==> src/rtl/fir_tap_scheduler_if.sv <==
// Handshake and address bus between the FIR tap scheduler and its
// surroundings (coefficient source, sample FIFO, RAMs, MAC datapath).
// The scheduler sits on the slave side; whoever drives PushCoef and
// fifo_empty uses the master side.
interface fir_tap_scheduler_if #(
  parameter int AW = 4
);
  logic          PushCoef;
  logic          fifo_empty;
  logic          fifoPullOut;
  logic          coef_we;
  logic [AW-1:0] coef_waddr;
  logic          samp_we;
  logic [AW-1:0] samp_waddr;
  logic [AW-1:0] coef_raddr;
  logic [AW-1:0] samp_raddr;
  logic [1:0]    multiplier_mux_sel;
  logic [1:0]    partialProductAccumulate_valid;
  logic          tap_zero;
  logic          finalAccumulateRounding_en;
  logic          PushOut;
  logic          coef_ready;
  logic          coef_drop;

  modport master (
    output PushCoef, fifo_empty,
    input  fifoPullOut, coef_we, coef_waddr, samp_we, samp_waddr,
           coef_raddr, samp_raddr, multiplier_mux_sel,
           partialProductAccumulate_valid, tap_zero,
           finalAccumulateRounding_en, PushOut, coef_ready, coef_drop
  );

  modport slave (
    input  PushCoef, fifo_empty,
    output fifoPullOut, coef_we, coef_waddr, samp_we, samp_waddr,
           coef_raddr, samp_raddr, multiplier_mux_sel,
           partialProductAccumulate_valid, tap_zero,
           finalAccumulateRounding_en, PushOut, coef_ready, coef_drop
  );
endinterface

==> src/rtl/fir_tap_scheduler.sv <==
// FIR tap scheduler: loads a coefficient set, then for every input sample
// pulls it into a ring buffer and walks all NTAPS taps through a single
// multiply-accumulate, followed by a pipeline drain, a round/saturate
// strobe and a result-valid pulse. Every output is a flop except
// coef_drop, which flags a coefficient word arriving while busy.
module fir_tap_scheduler #(
  parameter int NTAPS = 16,
  parameter int AW    = 4
) (
  input  logic               clk,
  input  logic               reset,
  fir_tap_scheduler_if.slave bus
);

  typedef enum logic [2:0] {
    IDLE, LOAD, WAIT, PULL, MAC, DRAIN, ROUND, OUT
  } state_t;

  localparam logic [AW:0]   FULL_CNT = (AW+1)'(NTAPS);
  localparam logic [AW-1:0] LAST_TAP = AW'(NTAPS - 1);
  localparam logic [AW-1:0] ONE_TAP  = AW'(1);

  state_t        r_state;
  logic [AW:0]   r_coefCnt;
  logic [AW-1:0] r_wptr;
  logic [AW:0]   r_sampCnt;
  logic [AW-1:0] r_base;
  logic [AW-1:0] r_k;
  logic          r_coefReady;
  logic          r_fifoPull;
  logic          r_coefWe;
  logic [AW-1:0] r_coefWaddr;
  logic          r_sampWe;
  logic [AW-1:0] r_sampWaddr;
  logic [AW-1:0] r_coefRaddr;
  logic [AW-1:0] r_sampRaddr;
  logic [1:0]    r_muxSel;
  logic [1:0]    r_valid;
  logic          r_tapZero;
  logic          r_roundEn;
  logic          r_pushOut;

  logic [AW-1:0] w_nextK;
  logic          w_pullGo;
  logic          w_busy;
  logic          w_coefFirst;
  logic          w_coefNext;
  logic          w_enterPull;

  // A coefficient word restarts the load from IDLE, WAIT, or a LOAD that
  // has already collected a full set; a pending word always beats a pull.
  assign w_nextK     = r_k + ONE_TAP;
  assign w_pullGo    = r_coefReady && !bus.fifo_empty;
  assign w_busy      = (r_state == PULL) || (r_state == MAC) || (r_state == DRAIN) ||
                       (r_state == ROUND) || (r_state == OUT);
  assign w_coefFirst = bus.PushCoef &&
                       ((r_state == IDLE) || (r_state == WAIT) ||
                        ((r_state == LOAD) && (r_coefCnt == FULL_CNT)));
  assign w_coefNext  = bus.PushCoef && (r_state == LOAD) && (r_coefCnt != FULL_CNT);
  assign w_enterPull = ((r_state == WAIT) && !bus.PushCoef && w_pullGo) ||
                       ((r_state == OUT) && w_pullGo);

  // Scheduler state machine with all outputs registered alongside the state.
  always_ff @(posedge clk or posedge reset) begin
    if (reset) begin
      r_state     <= IDLE;
      r_coefCnt   <= '0;
      r_wptr      <= '0;
      r_sampCnt   <= '0;
      r_base      <= '0;
      r_k         <= '0;
      r_coefReady <= 1'b0;
      r_fifoPull  <= 1'b0;
      r_coefWe    <= 1'b0;
      r_coefWaddr <= '0;
      r_sampWe    <= 1'b0;
      r_sampWaddr <= '0;
      r_coefRaddr <= '0;
      r_sampRaddr <= '0;
      r_muxSel    <= 2'b00;
      r_valid     <= 2'b00;
      r_tapZero   <= 1'b0;
      r_roundEn   <= 1'b0;
      r_pushOut   <= 1'b0;
    end else begin
      r_fifoPull  <= 1'b0;
      r_sampWe    <= 1'b0;
      r_coefWe    <= 1'b0;
      r_muxSel    <= 2'b00;
      r_valid[0]  <= 1'b0;
      r_valid[1]  <= r_valid[0];
      r_tapZero   <= 1'b0;
      r_roundEn   <= 1'b0;
      r_pushOut   <= 1'b0;

      if (w_coefFirst) begin
        r_coefWe    <= 1'b1;
        r_coefWaddr <= '0;
        r_coefCnt   <= (AW+1)'(1);
        r_coefReady <= 1'b0;
      end else if (w_coefNext) begin
        r_coefWe    <= 1'b1;
        r_coefWaddr <= r_coefCnt[AW-1:0];
        r_coefCnt   <= r_coefCnt + (AW+1)'(1);
      end

      if (w_enterPull) begin
        r_fifoPull  <= 1'b1;
        r_sampWe    <= 1'b1;
        r_sampWaddr <= r_wptr;
        r_base      <= r_wptr;
        r_wptr      <= r_wptr + ONE_TAP;
        if (r_sampCnt != FULL_CNT) begin
          r_sampCnt <= r_sampCnt + (AW+1)'(1);
        end
      end

      unique case (r_state)
        IDLE: begin
          if (w_coefFirst) r_state <= LOAD;
        end
        LOAD: begin
          if ((r_coefCnt == FULL_CNT) && !bus.PushCoef) begin
            r_coefReady <= 1'b1;
            r_state     <= WAIT;
          end
        end
        WAIT: begin
          if (bus.PushCoef) begin
            r_state <= LOAD;
          end else if (w_pullGo) begin
            r_state <= PULL;
          end
        end
        PULL: begin
          r_state     <= MAC;
          r_k         <= '0;
          r_coefRaddr <= '0;
          r_sampRaddr <= r_base;
          r_muxSel    <= 2'b01;
          r_valid[0]  <= 1'b1;
          r_tapZero   <= ((AW+1)'(0) >= r_sampCnt);
        end
        MAC: begin
          if (r_k == LAST_TAP) begin
            r_state <= DRAIN;
            r_k     <= '0;
          end else begin
            r_k         <= w_nextK;
            r_coefRaddr <= w_nextK;
            r_sampRaddr <= r_base - w_nextK;
            r_muxSel    <= 2'b10;
            r_valid[0]  <= 1'b1;
            r_tapZero   <= ({1'b0, w_nextK} >= r_sampCnt);
          end
        end
        DRAIN: begin
          if (r_k == ONE_TAP) begin
            r_state   <= ROUND;
            r_k       <= '0;
            r_roundEn <= 1'b1;
          end else begin
            r_k <= w_nextK;
          end
        end
        ROUND: begin
          r_state   <= OUT;
          r_pushOut <= 1'b1;
        end
        OUT: begin
          r_state <= w_pullGo ? PULL : WAIT;
        end
        default: r_state <= IDLE;
      endcase
    end
  end

  assign bus.fifoPullOut                    = r_fifoPull;
  assign bus.coef_we                        = r_coefWe;
  assign bus.coef_waddr                     = r_coefWaddr;
  assign bus.samp_we                        = r_sampWe;
  assign bus.samp_waddr                     = r_sampWaddr;
  assign bus.coef_raddr                     = r_coefRaddr;
  assign bus.samp_raddr                     = r_sampRaddr;
  assign bus.multiplier_mux_sel             = r_muxSel;
  assign bus.partialProductAccumulate_valid = r_valid;
  assign bus.tap_zero                       = r_tapZero;
  assign bus.finalAccumulateRounding_en     = r_roundEn;
  assign bus.PushOut                        = r_pushOut;
  assign bus.coef_ready                     = r_coefReady;
  assign bus.coef_drop                      = bus.PushCoef && w_busy;

endmodule
==> src/flat_wrapper.sv <==
// flat-port wrapper written by rule: the top's interface ports become plain ports
module fir_tap_scheduler_flat 
#(
  parameter int NTAPS = 16,
  parameter int AW    = 4
)
  (clk, reset, bus_PushCoef, bus_fifo_empty, bus_fifoPullOut, bus_coef_we, bus_coef_waddr, bus_samp_we, bus_samp_waddr, bus_coef_raddr, bus_samp_raddr, bus_multiplier_mux_sel, bus_partialProductAccumulate_valid, bus_tap_zero, bus_finalAccumulateRounding_en, bus_PushOut, bus_coef_ready, bus_coef_drop);
  fir_tap_scheduler_if #(.AW(AW)) bus_i ();
  input  logic clk;
  input  logic reset;
  input wire logic [$bits(bus_i.PushCoef)-1:0] bus_PushCoef;
  input wire logic [$bits(bus_i.fifo_empty)-1:0] bus_fifo_empty;
  output wire logic [$bits(bus_i.fifoPullOut)-1:0] bus_fifoPullOut;
  output wire logic [$bits(bus_i.coef_we)-1:0] bus_coef_we;
  output wire logic [$bits(bus_i.coef_waddr)-1:0] bus_coef_waddr;
  output wire logic [$bits(bus_i.samp_we)-1:0] bus_samp_we;
  output wire logic [$bits(bus_i.samp_waddr)-1:0] bus_samp_waddr;
  output wire logic [$bits(bus_i.coef_raddr)-1:0] bus_coef_raddr;
  output wire logic [$bits(bus_i.samp_raddr)-1:0] bus_samp_raddr;
  output wire logic [$bits(bus_i.multiplier_mux_sel)-1:0] bus_multiplier_mux_sel;
  output wire logic [$bits(bus_i.partialProductAccumulate_valid)-1:0] bus_partialProductAccumulate_valid;
  output wire logic [$bits(bus_i.tap_zero)-1:0] bus_tap_zero;
  output wire logic [$bits(bus_i.finalAccumulateRounding_en)-1:0] bus_finalAccumulateRounding_en;
  output wire logic [$bits(bus_i.PushOut)-1:0] bus_PushOut;
  output wire logic [$bits(bus_i.coef_ready)-1:0] bus_coef_ready;
  output wire logic [$bits(bus_i.coef_drop)-1:0] bus_coef_drop;
  assign bus_i.PushCoef = bus_PushCoef;
  assign bus_i.fifo_empty = bus_fifo_empty;
  assign bus_fifoPullOut = bus_i.fifoPullOut;
  assign bus_coef_we = bus_i.coef_we;
  assign bus_coef_waddr = bus_i.coef_waddr;
  assign bus_samp_we = bus_i.samp_we;
  assign bus_samp_waddr = bus_i.samp_waddr;
  assign bus_coef_raddr = bus_i.coef_raddr;
  assign bus_samp_raddr = bus_i.samp_raddr;
  assign bus_multiplier_mux_sel = bus_i.multiplier_mux_sel;
  assign bus_partialProductAccumulate_valid = bus_i.partialProductAccumulate_valid;
  assign bus_tap_zero = bus_i.tap_zero;
  assign bus_finalAccumulateRounding_en = bus_i.finalAccumulateRounding_en;
  assign bus_PushOut = bus_i.PushOut;
  assign bus_coef_ready = bus_i.coef_ready;
  assign bus_coef_drop = bus_i.coef_drop;
  fir_tap_scheduler #(.NTAPS(NTAPS), .AW(AW)) u_core (.clk(clk), .reset(reset), .bus(bus_i));
endmodule
==> config.mk <==
export PLATFORM = asap7
export DESIGN_NAME = fir_tap_scheduler_flat
export DESIGN_NICKNAME = d
export VERILOG_FILES = /design/src/rtl/fir_tap_scheduler_if.sv /design/src/rtl/fir_tap_scheduler.sv /design/src/flat_wrapper.sv
export SDC_FILE = /design/constraint.sdc
export NUM_CORES = 1
export LEC_CHECK = 0
export BUFFER_PORTS_ARGS = -buffer_cell BUFx2_ASAP7_75t_R
export CORE_MARGIN = 0.5
export CORE_UTILIZATION = 40
export CORNER = TC
export DETAILED_ROUTE_END_ITERATION = 16
export PLACE_DENSITY = 0.58
export SLEW_MARGIN = 20
export SYNTH_ARGS = -nofsm -noshare
export SYNTH_HDL_FRONTEND = slang
export SYNTH_SLANG_ARGS = --single-unit
==> constraint.sdc <==
# times in ps, capacitances in fF
create_clock -name clk -period 865 [get_ports clk]
set_input_delay 86.5 -clock clk [delete_from_list [all_inputs] [get_ports clk]]
set_output_delay 86.5 -clock clk [all_outputs]
set_load 5 [all_outputs]
==> reports/qor_table.md, run 1 <==
| Item | Reported | Unit |
|:---|:---|:---|
| All-Layer GR Usage | 0.0681 | - |
| Final period util | 0.445 | - |
| Final antenna diode count | 0 | - |
| Storage element area | 17.8 | um^2 |
| Starting density of the core | 0.416 | - |
| Clk pin slew, worst setup/hold paths | 44 | ps |
| Max Transition Viols Final | 0 | - |
| Critical path startpoint category | flip-flop | - |
| Worst endpoint data arrival time | 428 | ps |
| Resized cells post-CTS | 0 | - |
| Final Setup Violations | 0 | - |
| # fillers | 465 | - |
| First-pass detailed-route iteration total | 4 | - |
| P_leak | 25.3 | nW |
| Antenna viol nets, final | 0 | - |
| Worst hold path type | reg -> reg | - |
| Number of buffers added by the clock tree synthesis step | 5 | - |
| Combined area of the multi-input logic cells | 14.7 | um^2 |
| Worst Skew | 6.28 | ps |
| Cell row count | 34 | - |
| Global-route wire length before repair | 964 | um |
| Combined area of all synthesized cells | 35.9 | um^2 |
| Largest net degree at the start of global routing | 48 | - |
| Count of buffers added by post-CTS timing repair for setup | 0 | - |
| GR Overflow Total | 0 | - |
| Req. time, crit path | 907 | ps |
| Synth-to-Final Area Change | 16.4 | % |
| Synth Area per Inst | 0.151 | um^2 |
| Type of the worst setup path | reg -> reg | - |
| WL M4 | 40 | um |
| Final hold vios | 0 | - |
| Detail-routed via count per cell | 6.02 | - |
| Routability congestion estimate from global placement | 0.553 | - |
| Power density over cell area | 8590 | mW/mm^2 |
| Worst slew margin | 0.361 | - |
| Overall power of the completed layout | 0.359 | mW |
| Final routed wirelength across all metal layers | 583 | um |
| Library cell with the highest instance count after synthesis | DFFASRHQNx1_ASAP7_75t_R | - |
| H-Tree Level Count | 2 | - |
| TritonCTS clock tree | done | - |
| Warnings from Yosys | 1 | - |
| RSZ-0062 raised after global routing | false | - |
| Sequential cell area fraction in the yosys report | 0.497 | - |
| Clock latency of the later-clocked register in the worst-skew pair | 57 | ps |
| Chip height | 10.5 | um |
| Peak supply drop | 0.00176 | V |
| Final Critical Period | 385 | ps |
| Peak Freq | 2600 | MHz |
| Drt drc | 0 | - |
| Area of the core | 86.3 | um^2 |
| Peak fanout along the critical path | 18 | - |
| Biggest area contributors in the synthesized netlist | DFFASRHQNx1_ASAP7_75t_R (50%), INVx1_ASAP7_75t_R (5.0%), XNOR2x2_ASAP7_75t_R (4.5%) | - |
| Top flip-flop cell by instance count after synthesis | DFFASRHQNx1_ASAP7_75t_R | - |
| Clock Tree Root | BUFx2_ASAP7_75t_R | - |
| Number of hold buffers added after cts | 0 | - |
| Final HPWL DP | 413 | um |
| Gate count of the mapped netlist | 238 | - |
| Synth unique cells | 40 | - |
| Port Buffer Count | 31 | - |
| Total M3 wirelength after detailed routing | 268 | um |
| Proportion of netlist area held by the largest area contributor | 0.497 | - |
| Fraction of layout cells with a size suffix above 1 | 0.296 | - |
| Number of buffers between clock root and the deepest sink | 2 | - |
| Total number of vias | 2281 | - |
| Worst slew pin tran | 205 | ps |
| Crit. End Element | flip-flop | - |
| Die X-Extent | 10.5 | um |
| Commonest cells post-synth | DFFASRHQNx1_ASAP7_75t_R (47), INVx1_ASAP7_75t_R (41), NAND2x1_ASAP7_75t_R (16), AND2x2_ASAP7_75t_R (14), AO21x1_ASAP7_75t_R (11) | - |
| Setup TNS | 0 | ps |
| Flip-flop and latch count after synthesis | 47 | - |
| Wirelength per Cell | 1.54 | um |
| Initial DRC Count | 37 | - |
| Post-layout net count | 316 | - |
| Post-synth ARST share | 1.00 | - |
| Sinks on Clock Net | 47 | - |
| Die Footprint | 110 | um^2 |
| Largest area contributor in the synthesized netlist | DFFASRHQNx1_ASAP7_75t_R | - |
| Wire length on M2 | 256 | um |
| IO Pins | 32 | - |
| Count of max-cap constraint violations | 0 | - |
| Outcome | finished clean | - |
| Number of global-route vias before repair | 2071 | - |
## power by group
part | internal [mW] | switching [mW] | total (mW)
Sequential | 0.102 | 0.0348 | 0.136
Clock | 0.0142 | 0.0210 | 0.0352
Combinational | 0.0866 | 0.101 | 0.187
Total | 0.202 | 0.156 | 0.359
## critical path, cell delays in order (launching register included)
cell	delay [ps]
DFFASRHQNx1_ASAP7_75t_R	106
INVx1_ASAP7_75t_R	38
OA21x2_ASAP7_75t_R	32
OR5x1_ASAP7_75t_R	101
OR4x1_ASAP7_75t_R	54
XOR2x2_ASAP7_75t_R	35
## metrics by stage
| step | hold slack, ps | instances | utilization | instance area (um^2) | worst slack [ps] |
|---|---|---|---|---|---|
| 4_1_cts | 48.7 | 379 | 0.484 | 41.8 | 480 |
| 6_report | 48.1 | 379 | 0.484 | 41.8 | 480 |
| 3_3_place_gp | 49.6 | 371 | 0.475 | 41.0 | 492 |
| 3_5_place_dp | 50.2 | 371 | 0.475 | 41.0 | 489 |
| 5_1_grt | 51.2 | 379 | 0.484 | 41.8 | 470 |
| 2_1_floorplan | 54.8 | 284 | - | 37.9 | 521 |
## routing by layer
layer  part of all wire  GRT usage
M2                 0.44      0.169
M3                 0.46      0.127
M4                0.069     0.0191
M5                0.029     0.0217
M6                    0          0
M7                    0          0
## final timing paths
| path | startpoint | endpoint | slack (ps) | cells past startpoint |
|---|---|---|---|---|
| worst max-delay path | u_core.r_state[0]$_DFFE_PP0P_ | u_core.r_sampCnt[3]$_DFFE_PP0P_ | 480 | 5 |
| worst min-delay path | u_core.bus.partialProductAccumulate_valid[0]$_DFF_PP0_ | u_core.bus.partialProductAccumulate_valid[1]$_DFF_PP0_ | 48 | 1 |
| worst max register to register | u_core.r_state[0]$_DFFE_PP0P_ | u_core.r_sampCnt[3]$_DFFE_PP0P_ | 480 | 5 |
| worst min register to register | u_core.bus.partialProductAccumulate_valid[0]$_DFF_PP0_ | u_core.bus.partialProductAccumulate_valid[1]$_DFF_PP0_ | 48 | 1 |
| max in group asynchronous | reset | u_core.bus.coef_raddr[1]$_DFFE_PP0P_ | 751 | 2 |
| min in group asynchronous | reset | u_core.bus.coef_waddr[0]$_DFFE_PP0P_ | 71 | 2 |
## final cells by class
type,count,share of cell area
clock buffer,7,0.0171
clock inverter,1,0.00209
inverter,45,0.0513
multi-input combinational,133,0.352
sequential,47,0.427
tap,68,0.0475
tie,47,0.0492
timing repair buffer,31,0.0541
## layout by cell type (no fill, tap or decap), drive strengths merged, types with 10 or more instances in the layout
| cell type | instances |
|---|---|
| OR3 | 10 |
| TIEHI | 47 |
| INV | 46 |
| DFFASRHQN | 47 |
| XNOR2 | 11 |
| BUF | 38 |
| AO21 | 12 |
| AND2 | 15 |
| NAND2 | 17 |
| OAI21 | 10 |
## logic make-up (layout without fill, tap and decap cells)
logic type	count (synthesis)	in the layout	share of synthesized area
adders and majority gates	2	2	0.0114
xor gates and xnor gates	14	14	0.0630
DFF	47	47	0.497
other	1	47	0.00122
AOI/OAI and AO/OA	47	47	0.148
buffers and inverters	57	84	0.0922
and+or+nand+nor	70	70	0.188
## state kept, by name, summed over array words and instances (netlist names), 2 cells and up
signal and cells:
u_core.r_k 4, u_core.r_sampCnt 5, u_core.bus.coef_waddr 4, u_core.r_wptr 4, u_core.bus.partialProductAccumulate_valid 2, u_core.bus.samp_raddr 4, u_core.r_state 3, u_core.r_base 4
u_core.r_coefCnt 5, u_core.bus.coef_raddr 4, u_core.bus.multiplier_mux_sel 2
Note: power is estimated with default switching activity, not from simulation.
==> run 2: changes to the inputs <==
--- a/config.mk
+++ b/config.mk
@@ -5,12 +5,13 @@
 export SDC_FILE = /design/constraint.sdc
 export NUM_CORES = 1
 export LEC_CHECK = 0
+export ABC_AREA = 1
 export BUFFER_PORTS_ARGS = -buffer_cell BUFx2_ASAP7_75t_R
 export CORE_MARGIN = 0.5
 export CORE_UTILIZATION = 40
 export CORNER = TC
 export DETAILED_ROUTE_END_ITERATION = 16
-export PLACE_DENSITY = 0.58
+export PLACE_DENSITY = 0.6
 export SLEW_MARGIN = 20
 export SYNTH_ARGS = -nofsm -noshare
 export SYNTH_HDL_FRONTEND = slang
==> constraint.sdc (replaced) <==
# times in ps, capacitances in fF
create_clock -name clk -period 320 [get_ports clk]
set_input_delay 32 -clock clk [delete_from_list [all_inputs] [get_ports clk]]
set_output_delay 32 -clock clk [all_outputs]
set_load 5 [all_outputs]
==> run 2 against run 1 <==
Synthesized cell count is 14% higher. Register-to-register slack got worse by 470 ps. Design area rose by 10%. Critical path depth is 4 higher. Die area is 5.7% higher. Routed wire length increased by 4.3%. Core utilization increased by 0.26 points. Worst hold slack lost 45 ps. Critical endpoint is now u_core.bus.samp_raddr[3]$_DFFE_PP0P_. Highest routed layer unchanged.
==> reports/qor_table.md, run 2 <==
| Item | Reported | Unit |
|:---|:---|:---|
| Final hold vios | 0 | - |
| Worst slew margin | 0.328 | - |
| GR Overflow Total | 0 | - |
| Most frequent cells in the layout | INVx1_ASAP7_75t_R (56), DFFASRHQNx1_ASAP7_75t_R (47), TIEHIx1_ASAP7_75t_R (47) | - |
| Core utilization of the finished layout | 0.487 | - |
| Outcome | finished clean | - |
| Peak supply drop | 0.00455 | V |
| Final routed wirelength across all metal layers | 608 | um |
| P_leak | 31.8 | nW |
| Top flip-flop cell by instance count after synthesis | DFFASRHQNx1_ASAP7_75t_R | - |
| Total number of vias | 2488 | - |
| All-Layer GR Usage | 0.0709 | - |
| Post-synth ARST share | 1.00 | - |
| Initial DRC Count | 24 | - |
| Drt drc | 0 | - |
| Finished layout cell area | 46.0 | um^2 |
| Cell Int Power | 0.475 | mW |
| Cell area after placement | 44.6 | um^2 |
| Endpoint of the worst-slack reg-to-reg timing path | u_core.bus.samp_raddr[3]$_DFFE_PP0P_ | - |
| Largest net degree at the start of global routing | 48 | - |
| Synth unique cells | 34 | - |
| Die Footprint | 116 | um^2 |
| TritonCTS clock tree | done | - |
| Beginning of the worst hold path | bus_PushCoef | - |
| Share of total power in sequential cells | 0.297 | - |
| Port Buffer Count | 31 | - |
| Number of global-route vias before repair | 2288 | - |
| Combined area of all synthesized cells | 38.1 | um^2 |
| Flip-flop and latch count after synthesis | 47 | - |
| Worst Skew | 7.29 | ps |
| Gate power share | 0.602 | - |
| Switching power share of the total | 0.456 | - |
| RSZ-0062 raised after global routing | true | - |
| Number of cell instances on the worst register-to-register path | 9 | - |
| Number of placed instances with taps included | 423 | - |
| Number of buffers between clock root and the deepest sink | 2 | - |
| Largest area contributor in the synthesized netlist | DFFASRHQNx1_ASAP7_75t_R | - |
| Worst flop-to-flop path startpoint | u_core.r_k[0]$_DFFE_PP0P_ | - |
| Total M3 wirelength after detailed routing | 307 | um |
| Type of the worst setup path | reg -> reg | - |
| Detail-routed via count per cell | 5.69 | - |
| Worst path top cell family by delay | adder cells | - |
| Crit. End Element | flip-flop | - |
| Critical path startpoint category | flip-flop | - |
| Ordered cell list for the critical path | BUFx3, AND2x2, FAx1, FAx1, AOI21x1, NOR2x1, AOI21x1, OAI21x1, NAND2x1 | - |
| Worst endpoint data arrival time | 345 | ps |
| Number of buffers added by the clock tree synthesis step | 5 | - |
| Antenna viol nets, final | 0 | - |
| Post-layout net count | 370 | - |
| Fraction of layout cells with a size suffix above 1 | 0.263 | - |
| Cell row count | 36 | - |
| Final HPWL DP | 468 | um |
| Die X-Extent | 10.8 | um |
| IO Pins | 32 | - |
| Registers with the most flip-flops | u_core.r_coefCnt x5, u_core.r_sampCnt x5 | - |
| Clk pin slew, worst setup/hold paths | 43 | ps |
| Worst Hold Endpoint | u_core.bus.coef_ready$_DFF_PP0_ | - |
| Final antenna diode count | 0 | - |
| Net switching power | 0.399 | mW |
| Worst R2R Setup Slack | 13 | ps |
| H-Tree Level Count | 2 | - |
| Worst slew pin tran | 215 | ps |
| Starting density of the core | 0.404 | - |
| Worst Setup Slack, final | 12.7 | ps |
| Number of instances on the worst hold path | 3 | - |
| Routability congestion estimate from global placement | 0.564 | - |
| Final Setup Violations | 0 | - |
| WL M4 | 48 | um |
| Clock network power share | 0.101 | - |
| Pre-CTS setup slack | 4.06 | ps |
| Req. time, crit path | 358 | ps |
| Biggest area contributors in the synthesized netlist | DFFASRHQNx1_ASAP7_75t_R (47%), INVx1_ASAP7_75t_R (6.7%), NOR2x1_ASAP7_75t_R (6.2%) | - |
| Peak fanout along the critical path | 3 | - |
| Count of max-cap constraint violations | 0 | - |
| Library cell with the highest instance count after synthesis | INVx1_ASAP7_75t_R | - |
| Final period util | 0.960 | - |
| Clock Tree Root | BUFx2_ASAP7_75t_R | - |
| Sequential cell area fraction in the yosys report | 0.467 | - |
| Commonest cells post-synth | INVx1_ASAP7_75t_R (58), DFFASRHQNx1_ASAP7_75t_R (47), NOR2x1_ASAP7_75t_R (27), AO21x1_ASAP7_75t_R (20), NAND2x1_ASAP7_75t_R (18) | - |
| Final Critical Period | 307 | ps |
| Fin cells | 437 | - |
| Synth Area per Inst | 0.141 | um^2 |
| Synth-to-Final Area Change | 20.6 | % |
| Sinks on Clock Net | 47 | - |
| Leading cell type in the layout, fill and taps excluded | INVx1_ASAP7_75t_R | - |
| Global-route wire length before repair | 1040 | um |
| Max Transition Viols Final | 0 | - |
| Warnings from Yosys | 1 | - |
| Gate count of the mapped netlist | 271 | - |
| Area of the core | 94.5 | um^2 |
| Buffers & Inverters on Critical Path | 1 | - |
| Proportion of netlist area held by the largest area contributor | 0.467 | - |
| Peak Freq | 3250 | MHz |
| Number of hold buffers added after cts | 0 | - |
| Cell with the biggest individual delay on the critical path | DFFASRHQNx1_ASAP7_75t_R | - |
| Worst hold path type | in -> reg | - |
| Setup TNS | 0 | ps |
| Largest stage delay, worst path | 75 | ps |
| Wire length on M2 | 235 | um |
| Chip height | 10.8 | um |
| Wirelength per Cell | 1.39 | um |
| Power density over cell area | 19000 | mW/mm^2 |
| First-pass detailed-route iteration total | 4 | - |
| Clock latency of the later-clocked register in the worst-skew pair | 57 | ps |
## run 2: changes by cell type after synthesis, moves of 8 or more
cell / change
NOR2x1_ASAP7_75t_R: +24
INVx1_ASAP7_75t_R: +17
XNOR2x2_ASAP7_75t_R: -10
AO21x1_ASAP7_75t_R: +9
OR3x1_ASAP7_75t_R: -8
## run 2: worst min-delay path, cell delays in order
cell and delay (ps):
BUFx2_ASAP7_75t_R 18, NOR2x1_ASAP7_75t_R 11, AO22x1_ASAP7_75t_R 21
## run 2: cells by family after synthesis
logic type	Yosys count	synth area share
xor+xnor	9	0.0386
fa+ha+maj	3	0.0141
other cells	1	0.00115
simple gates	84	0.223
compound gates	55	0.154
flops	47	0.467
buf+inv	72	0.101
## run 2: repair_timing
item,in CTS,in global routing
gates resized for setup,0,1
setup endpoints to repair,2,4
pin swaps,0,2
setup buffers,1,5
## run 2: cell type report
class	count	area, um^2
Clock buffer	8	0.714
Fill cell	515	48.5
Inverter	63	2.89
Multi-Input combinational cell	151	16.4
Sequential cell	47	17.8
Tap cell	72	2.10
Tie cell	47	2.06
Timing Repair Buffer	49	4.01
## run 2: worst max path at each step
| stage | endpoint | startpoint | cells past startpoint |
|---|---|---|---|
| after floorplan | u_core.bus.samp_raddr[2]$_DFFE_PP0P_ | u_core.r_k[1]$_DFFE_PP0P_ | 8 |
| after global placement | u_core.bus.samp_raddr[3]$_DFFE_PP0P_ | u_core.r_k[1]$_DFFE_PP0P_ | 8 |
| after detailed placement | u_core.bus.samp_raddr[3]$_DFFE_PP0P_ | u_core.r_k[1]$_DFFE_PP0P_ | 8 |
| after CTS | u_core.bus.samp_raddr[3]$_DFFE_PP0P_ | u_core.r_k[0]$_DFFE_PP0P_ | 11 |
| after global routing | u_core.bus.samp_raddr[3]$_DFFE_PP0P_ | u_core.r_k[0]$_DFFE_PP0P_ | 9 |
| final | u_core.bus.samp_raddr[3]$_DFFE_PP0P_ | u_core.r_k[0]$_DFFE_PP0P_ | 9 |
## run 2: per-stage QoR
stage / hold WS [ps] / power (mW)
after CTS: 2.27 / 0.859
final: 3.05 / 0.874
after floorplan: 48.8 / 0.693
after global routing: 1.70 / 0.911
after detailed placement: 50.1 / 0.770
after global placement: 49.7 / 0.766
## run 2: layer usage
metal,share of wire,up-vias,GRT usage
M7,0,-,0
M6,0,0,0
M5,0.026,0,0.0205
M4,0.079,20,0.0198
M3,0.50,115,0.142
M2,0.39,1386,0.165
M1,-,967,-
## run 2: power by group through the flow
stage / sequential [mW] / clock [mW] / combinational, mW
floorplan: 0.261 / 0 / 0.432
global placement: 0.278 / 0 / 0.488
detailed placement: 0.279 / 0 / 0.491
CTS: 0.270 / 0.0904 / 0.498
global route: 0.263 / 0.0940 / 0.554
finish: 0.260 / 0.0880 / 0.527
==> run 3: changes to the inputs <==
--- a/config.mk
+++ b/config.mk
@@ -11,7 +11,7 @@
 export CORE_UTILIZATION = 40
 export CORNER = TC
 export DETAILED_ROUTE_END_ITERATION = 16
-export PLACE_DENSITY = 0.6
+export PLACE_DENSITY = 0.69
 export SLEW_MARGIN = 20
 export SYNTH_ARGS = -nofsm -noshare
 export SYNTH_HDL_FRONTEND = slang
==> run 3 against run 2 <==
Cell count rose by 0.92%. Routed wire length shrank 1.3%. Clock power fell by 4.8%. Die area stayed put. Sequential power increased by 2%. Design area increased by 0.35%. Clock skew shrank 0.61 ps. Worst setup slack improved by 3.1 ps. Via count down 0.16%. Largest cell class unchanged.
==> reports/qor_table.md, run 3 (synthesis results as in run 2) <==
| Item | Reported | Unit |
|:---|:---|:---|
| Synth-to-Final Area Change | 21.0 | % |
| Worst endpoint data arrival time | 347 | ps |
| Clk pin slew, worst setup/hold paths | 48 | ps |
| Ordered cell list for the critical path | BUFx3, NOR2x2, NAND2x1, AND2x2, INVx2, FAx1, AOI21x1, NOR2x1, AOI21x1, OAI21x1, NAND2x1 | - |
| Final antenna diode count | 0 | - |
| Number of buffers added by the clock tree synthesis step | 5 | - |
| Global-route wire length before repair | 983 | um |
| Wirelength per Cell | 1.36 | um |
| Worst Setup Slack, final | 15.7 | ps |
| Chip height | 10.8 | um |
| Finished layout cell area | 46.2 | um^2 |
| Number of global-route vias before repair | 2319 | - |
| Number of buffers between clock root and the deepest sink | 2 | - |
| Outcome | finished clean | - |
| Cell area after placement | 44.7 | um^2 |
| Final HPWL DP | 464 | um |
| Largest net degree at the start of global routing | 48 | - |
| Worst slew pin tran | 207 | ps |
| Total number of vias | 2484 | - |
| Number of placed instances with taps included | 425 | - |
| Die X-Extent | 10.8 | um |
| Peak supply drop | 0.00540 | V |
| Clock Tree Root | BUFx2_ASAP7_75t_R | - |
| Area of the core | 94.5 | um^2 |
| Peak Freq | 3290 | MHz |
| Count of max-cap constraint violations | 0 | - |
| Number of cell instances on the worst register-to-register path | 11 | - |
| Cell with the biggest individual delay on the critical path | DFFASRHQNx1_ASAP7_75t_R | - |
| TritonCTS clock tree | done | - |
| Antenna viol nets, final | 0 | - |
| Fin cells | 441 | - |
| P_leak | 32.1 | nW |
| Worst slew margin | 0.354 | - |
| Leading cell type in the layout, fill and taps excluded | INVx1_ASAP7_75t_R | - |
| Worst hold path type | in -> async | - |
| WL M4 | 38 | um |
| Peak fanout along the critical path | 4 | - |
| Fraction of layout cells with a size suffix above 1 | 0.271 | - |
| Cell row count | 36 | - |
| Power density over cell area | 18900 | mW/mm^2 |
| Total M3 wirelength after detailed routing | 306 | um |
| Critical path startpoint category | flip-flop | - |
| H-Tree Level Count | 2 | - |
| Pre-CTS setup slack | -0.808 | ps |
| Initial DRC Count | 52 | - |
| Final hold slack | 14.0 | ps |
| Worst Skew | 6.68 | ps |
| Post-layout net count | 374 | - |
| Worst path top cell family by delay | flip-flops | - |
| IO Pins | 32 | - |
| Top layer used by detailed routing | M5 | - |
| Wire length on M2 | 243 | um |
| Port Buffer Count | 31 | - |
| Detail-routed via count per cell | 5.63 | - |
| All-Layer GR Usage | 0.0667 | - |
| RSZ-0062 raised after global routing | false | - |
| Starting density of the core | 0.404 | - |
| Die Footprint | 116 | um^2 |
| Final Critical Period | 304 | ps |
| Drt drc | 0 | - |
| GR Overflow Total | 0 | - |
| Final routed wirelength across all metal layers | 600 | um |
| Max Transition Viols Final | 0 | - |
| Routability congestion estimate from global placement | 0.568 | - |
| Req. time, crit path | 363 | ps |
| Most frequent cells in the layout | INVx1_ASAP7_75t_R (56), DFFASRHQNx1_ASAP7_75t_R (47), TIEHIx1_ASAP7_75t_R (47) | - |
| Final Setup Violations | 0 | - |
| Crit. End Element | flip-flop | - |
| Buffers & Inverters on Critical Path | 2 | - |
| Largest stage delay, worst path | 81 | ps |
| Final hold vios | 0 | - |
| First-pass detailed-route iteration total | 4 | - |
| Registers with the most flip-flops | u_core.r_coefCnt x5, u_core.r_sampCnt x5 | - |
| Final period util | 0.951 | - |
| Sinks on Clock Net | 47 | - |
| Logic depth of the worst path, buffers included | 11 | - |
| Type of the worst setup path | reg -> reg | - |
| Clock latency of the later-clocked register in the worst-skew pair | 59 | ps |
## run 3: cell count changes in the layout (fill, tap and decap cells not counted), sizes merged
cell  before  now
INV       63   66
BUF       57   58
## run 3: power breakdown
group / switching [mW] / internal (mW) / leakage, nW
sequential: 0.0411 / 0.225 / 7.61
combinational: 0.306 / 0.217 / 23.7
clock: 0.0619 / 0.0219 / 0.699
## run 3: metrics by stage
| stage | util | power, mW | setup TNS, ps |
|---|---|---|---|
| after floorplan | - | 0.693 | 0 |
| after global placement | 0.474 | 0.767 | 0 |
| after detailed placement | 0.474 | 0.771 | -0.808 |
| after CTS | 0.484 | 0.860 | 0 |
| after global routing | 0.489 | 0.907 | 0 |
| final | 0.489 | 0.873 | 0 |
## run 3: timing repair
item / in CTS / in global routing
setup buffers: 3 / 4
pin swaps: 0 / 6
endpoints found under the setup margin: 2 / 3
hold buffers: 1 / 0
resized for setup: 0 / 2
endpoints found under the hold margin: 1 / 0
## run 3: final timing paths
kind	from	endpoint	slack, ps
worst max-delay path	u_core.r_k[1]$_DFFE_PP0P_	u_core.bus.samp_raddr[3]$_DFFE_PP0P_	16
worst max register to register	u_core.r_k[1]$_DFFE_PP0P_	u_core.bus.samp_raddr[3]$_DFFE_PP0P_	16
worst min-delay path	reset	u_core.bus.coef_waddr[3]$_DFFE_PP0P_	14
worst min register to register	u_core.bus.partialProductAccumulate_valid[0]$_DFF_PP0_	u_core.bus.partialProductAccumulate_valid[1]$_DFF_PP0_	49
min in group clk	bus_PushCoef	u_core.bus.coef_ready$_DFF_PP0_	15
max in group asynchronous	reset	u_core.bus.coef_raddr[0]$_DFFE_PP0P_	261
## run 3: final cells by class
cell class,instances,area (um^2)
clock inverter,3,0.292
fill,488,48.3
timing repair buffer,53,4.17
tie,47,2.06
clock buffer,5,0.365
sequential,47,17.8
inverter,63,2.89
tap,72,2.10
multi-input combinational,151,16.5
## run 3: routing by layer
layer / vias to the layer above / global-route usage
M7: - / 0
M6: 0 / 0
M5: 0 / 0.0164
M4: 17 / 0.0144
M3: 108 / 0.141
M2: 1385 / 0.153
M1: 974 / -
